`src/rtl/bcd_conv_arbiter.sv`:
```
// bcd_conv_arbiter
//   Round-robin arbiter in front of one shared binary-to-BCD converter.
//   In IDLE it grants one of three level requesters, captures that
//   requester's 10-bit value (clamped to 999), and pulses conv_start. It
//   then waits CONV_CYCLES cycles, latches the converter digits and
//   publishes them with a one-cycle result_valid.
//
// Ports
//   clock, reset          sole clock; synchronous active-high reset
//   req[2:0]              level requests, bit i = requester i
//   value0/1/2[9:0]       binary value of each requester
//   ack[2:0]              one-hot pulse, granted requester's value captured
//   busy                  high in every state except IDLE
//   conv_start            one-cycle start pulse to the converter
//   conv_data[9:0]        captured, clamped value sent to the converter
//   conv_d1/d10/d100      converter digit outputs
//   result_valid          one-cycle pulse, result outputs valid
//   result_id[1:0]        requester that owns the result
//   d1/d10/d100           latched BCD digits
//   result_sat            captured value exceeded 999
module bcd_conv_arbiter #(
  parameter int unsigned CONV_CYCLES = 16
) (
  input  logic       clock,
  input  logic       reset,
  input  logic [2:0] req,
  input  logic [9:0] value0,
  input  logic [9:0] value1,
  input  logic [9:0] value2,
  output logic [2:0] ack,
  output logic       busy,
  output logic       conv_start,
  output logic [9:0] conv_data,
  input  logic [3:0] conv_d1,
  input  logic [3:0] conv_d10,
  input  logic [3:0] conv_d100,
  output logic       result_valid,
  output logic [1:0] result_id,
  output logic [3:0] d1,
  output logic [3:0] d10,
  output logic [3:0] d100,
  output logic       result_sat
);

  typedef enum logic [1:0] {IDLE, START, WAIT, DONE} state_t;

  state_t     state_q, state_d;
  logic [1:0] rr_ptr_q, rr_ptr_d;
  logic [7:0] cnt_q, cnt_d;
  logic [1:0] grant_q, grant_d;
  logic       sat_q, sat_d;
  logic [2:0] ack_q, ack_d;
  logic       busy_q, busy_d;
  logic       conv_start_q, conv_start_d;
  logic [9:0] conv_data_q, conv_data_d;
  logic       result_valid_q, result_valid_d;
  logic [1:0] result_id_q, result_id_d;
  logic [3:0] d1_q, d1_d;
  logic [3:0] d10_q, d10_d;
  logic [3:0] d100_q, d100_d;
  logic       result_sat_q, result_sat_d;

  // Round-robin pick: scan upward from rr_ptr, wrapping 2 -> 0.
  logic        found;
  logic [1:0]  pick;
  logic [9:0]  sel_val;
  logic        over;
  int unsigned slot;

  always_comb begin
    found = 1'b0;
    pick  = '0;
    slot  = 0;
    for (int unsigned k = 0; k < 3; k++) begin
      slot = 32'(rr_ptr_q) + k;
      if (slot >= 3) slot = slot - 3;
      if (!found && req[slot[1:0]]) begin
        found = 1'b1;
        pick  = slot[1:0];
      end
    end
    case (pick)
      2'd0:    sel_val = value0;
      2'd1:    sel_val = value1;
      default: sel_val = value2;
    endcase
    over = (sel_val > 10'd999);
  end

  always_comb begin
    state_d        = state_q;
    rr_ptr_d       = rr_ptr_q;
    cnt_d          = cnt_q;
    grant_d        = grant_q;
    sat_d          = sat_q;
    ack_d          = '0;
    busy_d         = busy_q;
    conv_start_d   = 1'b0;
    conv_data_d    = conv_data_q;
    result_valid_d = 1'b0;
    result_id_d    = result_id_q;
    d1_d           = d1_q;
    d10_d          = d10_q;
    d100_d         = d100_q;
    result_sat_d   = result_sat_q;

    case (state_q)
      IDLE: begin
        if (found) begin
          state_d      = START;
          grant_d      = pick;
          ack_d        = 3'(3'b001 << pick);
          conv_start_d = 1'b1;
          conv_data_d  = over ? 10'd999 : sel_val;
          sat_d        = over;
          busy_d       = 1'b1;
        end
      end
      START: begin
        state_d = WAIT;
        cnt_d   = 8'(CONV_CYCLES);
      end
      WAIT: begin
        if (cnt_q == 8'd1) begin
          state_d        = DONE;
          cnt_d          = '0;
          d1_d           = conv_d1;
          d10_d          = conv_d10;
          d100_d         = conv_d100;
          result_valid_d = 1'b1;
          result_id_d    = grant_q;
          result_sat_d   = sat_q;
        end else begin
          cnt_d = cnt_q - 8'd1;
        end
      end
      DONE: begin
        state_d  = IDLE;
        busy_d   = 1'b0;
        rr_ptr_d = (grant_q == 2'd2) ? 2'd0 : grant_q + 2'd1;
      end
      default: state_d = IDLE;
    endcase
  end

  always_ff @(posedge clock) begin
    if (reset) begin
      state_q        <= IDLE;
      rr_ptr_q       <= '0;
      cnt_q          <= '0;
      grant_q        <= '0;
      sat_q          <= 1'b0;
      ack_q          <= '0;
      busy_q         <= 1'b0;
      conv_start_q   <= 1'b0;
      conv_data_q    <= '0;
      result_valid_q <= 1'b0;
      result_id_q    <= '0;
      d1_q           <= '0;
      d10_q          <= '0;
      d100_q         <= '0;
      result_sat_q   <= 1'b0;
    end else begin
      state_q        <= state_d;
      rr_ptr_q       <= rr_ptr_d;
      cnt_q          <= cnt_d;
      grant_q        <= grant_d;
      sat_q          <= sat_d;
      ack_q          <= ack_d;
      busy_q         <= busy_d;
      conv_start_q   <= conv_start_d;
      conv_data_q    <= conv_data_d;
      result_valid_q <= result_valid_d;
      result_id_q    <= result_id_d;
      d1_q           <= d1_d;
      d10_q          <= d10_d;
      d100_q         <= d100_d;
      result_sat_q   <= result_sat_d;
    end
  end

  assign ack          = ack_q;
  assign busy         = busy_q;
  assign conv_start   = conv_start_q;
  assign conv_data    = conv_data_q;
  assign result_valid = result_valid_q;
  assign result_id    = result_id_q;
  assign d1           = d1_q;
  assign d10          = d10_q;
  assign d100         = d100_q;
  assign result_sat   = result_sat_q;

endmodule

```
`config.mk`:
```
export PLATFORM = asap7
export DESIGN_NAME = bcd_conv_arbiter
export DESIGN_NICKNAME = d
export VERILOG_FILES = /design/src/rtl/bcd_conv_arbiter.sv
export SDC_FILE = /design/constraint.sdc
export NUM_CORES = 1
export LEC_CHECK = 0
export BUFFER_PORTS_ARGS = -buffer_cell BUFx2_ASAP7_75t_R
export CORE_MARGIN = 1
export CORE_UTILIZATION = 30
export CORNER = TC
export CTS_BUF_LIST = BUFx8_ASAP7_75t_R
export DETAILED_ROUTE_END_ITERATION = 8
export GPL_TIMING_DRIVEN = 0
export SLEW_MARGIN = 10
export SYNTH_ARGS = -nofsm -noshare
export SYNTH_HDL_FRONTEND = slang
export SYNTH_SLANG_ARGS = --single-unit
export TNS_END_PERCENT = 20
```
`constraint.sdc`:
```
# times in ps, capacitances in fF
create_clock -name clock -period 330 [get_ports clock]
set_input_delay 33 -clock clock [delete_from_list [all_inputs] [get_ports clock]]
set_output_delay 33 -clock clock [all_outputs]
set_load 10 [all_outputs]
```
==> run_results.csv, run 1 <==
group,metric,value,unit
setup_path,critPathLaunchType,"flop",
route,drcViolationCount,0,
placement,place_hpwl,514,um
clocking,clk_latency,48,ps
placement,io_buffers,75,
grt,grt_remaining_overflow,0,
clocking,post-cts-setup-buffers,0,
clocking,ctsHoldBuffers,0,
setup_path,cp.arrival,359,ps
setup_path,cp_data_required_time,374,ps
synthesis,yosysMostFrequentCell,"DFFHQNx1",
synthesis,ys_ff_latch,46,
grt,grt_start_max_net_pins,13,
synthesis,async_flop_share,0,%
clocking,htreeDepth,2,
route,drtIter0Drc,55,
synthesis,ys_seq_area_share,42.7,%
die,die_h,12.2,um
die,ios,78,
placement,gp_congestion,0.525,
die,placementRows,37,
sta,clock.fmax,3.17,GHz
clocking,cts_made_buffers,5,
grt,grt-busiest-layer,"M2",
route,avgRoutedWirePerCell,1.66,um
route,m3_length,283,um
layout,final_area,40.1,um^2
run_status,status,"finished, final reports clean",
flow_run,max_cap_violations,0,
grt,use_m2,12.8,%
layout,drive_gt1_share,49.8,%
setup_path,worstSetupPathType,"flop to flop",
hold_path,worstHoldPathType,"input port to flop",
synthesis,netlist.area_leader.share,42.7,%
sta,hold_viol,0,
synthesis,syn_inst,246,
synthesis,synth-adder-area-share,0,%
synthesis,yosysTopAreaCell,"DFFHQNx1",
sta,finalSetupViolCount,0,
sta,slew_viol_final,0,
route,num_vias,2405,
synthesis,yosysWarnings,1,
power,powerDensity,11000,nW/um^2
synthesis,yosys.area_share.simple,17.4,%
die,dieArea,150,um^2
layout,antenna_cells,0,
clocking,cts_resized,0,
synthesis,synthXorXnorAreaFrac,0.510,%
clocking,cts_tree,"built",
setup_path,critPathMaxFanout,10,
route,m2_length,283,um
grt,grt_use_m3,9.45,%
clocking,clkTransAtPathRegs,16,ps
sta,slew-limit-headroom,78.3,%
clocking,clock_tree.root_cell,"BUFx8",
grt,use_m4,2.91,%
synthesis,yosysUniqueCellTypes,26,
clocking,clock_sinks,46,
grt,grt_pass1_vias,2273,
synthesis,synth_fp_nets,293,
synthesis,synthTopCellsByArea,"DFFHQNx1, OA211x2, INVx1",
die,initial_utilization,30.8,%
clocking,ctsLongestPathBuffers,2,
route,final_antenna_net_count,0,
sta,worstMarginPinSlew,69.3,ps
route,vias_per_cell,6.00,
grt,grt_usage,5.46,%
route,dr_wl_m4,73,um
synthesis,synth_compound_area_share,28.5,%
layout,finalNetCount,375,
grt,grt_pass1_wl,1070,um
sta,period_share,95.6,%
synthesis,synth_ff_type,"DFFHQNx1",
synthesis,synth_comb_area_leader,"compound AO/OA/AOI/OAI gates",
placement,placed_area,39.1,um^2
layout,syn2layout_area_growth,27.6,%
sta,fin_worst_skew,2.23,ps
power,leakagePower,0.0371,uW
route,drt_first_pass_iters,4,
synthesis,synth_area,31.4,um^2
sta,period_minus_slack,316,ps
sta,rsz0062_at_grt,"false",
power,vdd_drop_max,2.60,mV
synthesis,avgSynthCellArea,0.128,um^2
die,fp.dieW,12.2,um
die,core,102,um^2
route,wirelength,667,um
sta,setup_tns,0,ps
synthesis,synth_commonest_cells,"DFFHQNx1, INVx1, OA211x2, AO21x1, NAND2x1",
setup_path,end_kind,"flop",
-- per-layer routing --
layer	part of all wire, %	vias up
M7	0	-
M6	0	0
M5	4.0	0
M4	11	29
M3	42	125
M2	42	1247
M1	-	1004
-- registers in the layout, summed over array words and instances (netlist names) --
register / count
conv_data: 10
cnt_q: 8
d100: 4
d10: 4
d1: 4
ack: 3
grant_q: 2
result_id: 2
rr_ptr_q: 2
state_q: 2
busy: 1
conv_start: 1
result_sat: 1
result_valid: 1
sat_q: 1
-- power breakdown --
group	total [uW]	internal, uW	switching (uW)
Clock	113	61.9	50.7
Sequential	197	187	9.88
Combinational	132	54.4	77.8
-- metrics by stage --
stage               instances  hold slack (ps)  total power [uW]  util [%]  worst slack (ps)
floorplan                 246             52.4               307         -              29.8
global placement          395             63.2               335      38.3              15.7
detailed placement        395             63.3               335      38.3              13.6
CTS                       401             15.4               445      39.4              14.4
global route              401             13.7               456      39.4              6.44
finish                    401             15.4               442      39.4              14.4
-- logic make-up after synthesis --
kind of cell / Yosys count
buffers and inverters: 61
AND/OR/NAND/NOR: 61
XOR/XNOR: 1
AO/OA/AOI/OAI: 77
flip-flops: 46
-- layout make-up --
type,instances,area [um^2]
clock buffer,6,1.05
sequential,46,13.4
fill,519,61.8
inverter,45,2.03
buffer,16,1.41
multi-input combinational,139,14.6
tap,74,2.16
timing repair buffer,75,5.47
-- path summary, 6_finish.rpt --
check | depth (start not counted) | end | slack, ps | from
worst max-delay path | 9 | sat_q$_SDFFE_PP0P_ | 14 | rr_ptr_q[0]$_SDFFE_PP0P_
worst min-delay path | 2 | cnt_q[5]$_SDFFE_PP0P_ | 15 | reset
worst max register to register | 9 | sat_q$_SDFFE_PP0P_ | 14 | rr_ptr_q[0]$_SDFFE_PP0P_
worst min register to register | 2 | conv_data[3]$_SDFFE_PP0P_ | 64 | conv_data[3]$_SDFFE_PP0P_
-- critical path, cell delays in order (launching register included) --
cell      delay [ps]
DFFHQNx1          76
INVx2             16
AND3x1            19
OA21x2            26
BUFx3             27
AO222x2           47
AND4x1            18
OA211x2           36
BUFx6f            21
AO21x2            23
-- cells in the final DEF (no fill, tap or decap), types with 2 or more instances in the layout --
cell type / n
NOR2x1: 5
AND4x1: 3
OR2x2: 7
OA21x2: 11
AO222x2: 10
INVx1: 41
AOI21x1: 5
BUFx8: 6
AO21x1: 20
BUFx3: 2
OAI22x1: 2
DFFHQNx1: 46
OAI21x1: 3
AND3x1: 13
OA211x2: 23
AND2x2: 9
NAND2x1: 15
OR3x1: 7
BUFx2: 86
INVx2: 4
BUFx6f: 3
Power figures use the tool's default switching activity.
==> run 2, diff against run 1 <==
Settings changed: CORE_UTILIZATION 30 to 40, CTS_BUF_LIST BUFx8_ASAP7_75t_R to default, PLACE_DENSITY from default to 0.66.
==> run 2 against run 1 <==
Compared with the run above: design area grew 0.55%; clock skew grew 2.9 ps; clock power decreased by 22%; hold slack lost 13 ps; sequential cell count did not move; power fell by 5.6%; worst setup slack got worse by 4.4 ps; register-to-register slack lost 4 ps; global-route usage grew 1.1 points; sequential share of layout area is 0.18 points lower; critical path depth did not move; via count is 2.4% higher.
==> run_results.csv, run 2 (synthesis gave the netlist of run 1 again) <==
group,metric,value,unit
route,dr_wl_m4,72,um
layout,finalNetCount,386,
layout,final_cell_mix,"BUFx2, DFFHQNx1, INVx1",
setup_path,worstSetupStartpoint,"rr_ptr_q[0]$_SDFFE_PP0P_",
route,avgRoutedWirePerCell,1.60,um
sta,setup_tns,0,ps
die,initial_utilization,41.4,%
power,powerDensity,10300,nW/um^2
setup_path,cp_slowest_stage_delay,82,ps
grt,grt_remaining_overflow,0,
clocking,htreeDepth,2,
power,leakagePower,0.0373,uW
clocking,clock_sinks,46,
setup_path,worstSetupPathType,"flop to flop",
route,final_antenna_net_count,0,
run_status,status,"finished, final reports clean",
placement,place_hpwl,497,um
layout,antenna_cells,0,
sta,rsz0062_at_grt,"false",
route,drcViolationCount,0,
placement,gp_congestion,0.549,
placement,placed_area,38.8,um^2
route,m3_length,281,um
clocking,ctsLongestPathBuffers,2,
route,num_vias,2462,
setup_path,end_kind,"flop",
route,drt_first_pass_iters,4,
setup_path,crit_chain,"INVx2 > AND3x1 > OA21x2 > BUFx3 > AO222x2 > AND4x1 > OA211x2 > BUFx6f > OA21x2",
setup_path,endpoint,"conv_data[1]$_SDFFE_PP0P_",
route,vias_per_cell,6.09,
hold_path,worstHoldPathType,"input port to flop",
die,placementRows,32,
die,fp.dieW,10.9,um
grt,grt_start_max_net_pins,14,
sta,worstMarginPinSlew,67.2,ps
layout,fin_util,53.0,%
clocking,post-cts-setup-buffers,0,
setup_path,reg2reg_depth,9,
setup_path,critPathSlowestCell,"DFFHQNx1",
layout,syn2layout_area_growth,28.3,%
sta,hold_viol,0,
die,die_h,10.9,um
clocking,cts_made_buffers,5,
setup_path,cp_data_required_time,374,ps
sta,period_share,97.0,%
layout,seqCellArea,13.4,um^2
grt,grt_pass1_vias,2361,
layout,final_area,40.3,um^2
setup_path,crit_top_cell,"OA21x2",
layout,largest_reg_flops,10,
die,core,76.0,um^2
setup_path,r2r-end,"conv_data[1]$_SDFFE_PP0P_",
clocking,cts_tree,"built",
layout,multi_input_area,14.6,um^2
route,m2_length,268,um
clocking,clkTransAtPathRegs,42,ps
sta,clock.fmax,3.13,GHz
route,wirelength,647,um
layout,drive_gt1_share,51.8,%
die,dieArea,118,um^2
placement,io_buffers,75,
die,ios,78,
sta,period_minus_slack,320,ps
setup_path,critPathLaunchType,"flop",
clocking,clock_tree.root_cell,"BUFx2",
grt,grt_usage,6.61,%
clocking,clk_latency,55,ps
setup_path,critPathMaxFanout,10,
sta,slew-limit-headroom,79.0,%
layout,layout_commonest_cell,"BUFx2",
grt,grt_pass1_wl,1040,um
flow_run,max_cap_violations,0,
setup_path,timing.rr.start,"rr_ptr_q[0]$_SDFFE_PP0P_",
sta,finalSetupViolCount,0,
layout,num-fill-cells,408,
power,vdd_drop_max,2.25,mV
route,dr.max_layer_used,"M5",
sta,slew_viol_final,0,
route,drtIter0Drc,62,
sta,fin_worst_skew,5.09,ps
setup_path,cp.arrival,364,ps
setup_path,ff2ff_setup_slack,10,ps
==> run 2: worst max-delay path: cells and delay by family, from the launching register on <==
family          cells  cell delay, ps
simple gates        2              56
flops               1              82
compound gates      4             106
buf+inv             3              64
==> run 2: cell type report <==
class | count | share of cell area (%)
Multi-Input combinational cell | 139 | 36.2
Sequential cell | 46 | 33.2
Timing Repair Buffer | 86 | 15.5
Inverter | 45 | 5.02
Tap cell | 64 | 4.63
Buffer | 16 | 3.51
Clock buffer | 8 | 1.88
==> run 2: layer usage <==
metal / GRT usage, % / vias up
M7: 0 / -
M5: 2.47 / 0
M1: - / 1028
M6: 0 / 0
M2: 14.4 / 1284
M3: 12.1 / 125
M4: 3.61 / 25
==> run 2: how the worst min path moves through the flow <==
stage / cells after the start / startpoint / end / slack, ps
6_report: 2 / conv_d10[3] / d10[3]$_SDFFE_PP0P_ / 3
3_3_place_gp: 2 / conv_data[4]$_SDFFE_PP0P_ / conv_data[4]$_SDFFE_PP0P_ / 63
4_1_cts: 2 / reset / cnt_q[7]$_SDFFE_PP0P_ / 0.4
2_1_floorplan: 1 / conv_d100[0] / d100[0]$_SDFFE_PP0P_ / 52
5_1_grt: 2 / conv_d10[3] / d10[3]$_SDFFE_PP0P_ / 0.4
3_5_place_dp: 2 / conv_data[3]$_SDFFE_PP0P_ / conv_data[3]$_SDFFE_PP0P_ / 63
==> run 2: report_power, final <==
part / internal (uW) / switching [uW] / total [uW]
Clock: 36.6 / 51.8 / 88.4
Combinational: 56.0 / 77.9 / 134
Sequential: 185 / 9.74 / 195
Total: 277 / 139 / 417
==> run 2: metrics by stage <==
step	hold slack, ps	cells	power, uW	worst slack, ps
after global routing	0.410	404	429	0.589
after global placement	63.1	385	334	16.2
final	2.81	404	417	10.0
after detailed placement	62.6	385	335	12.7
after floorplan	52.4	246	307	29.8
after CTS	0.392	393	417	9.00
==> run 2: timing repair <==
item | CTS | global route
hold buffers | 0 | 11
endpoints found under the hold margin | 0 | 13
gates resized for setup | 0 | 0
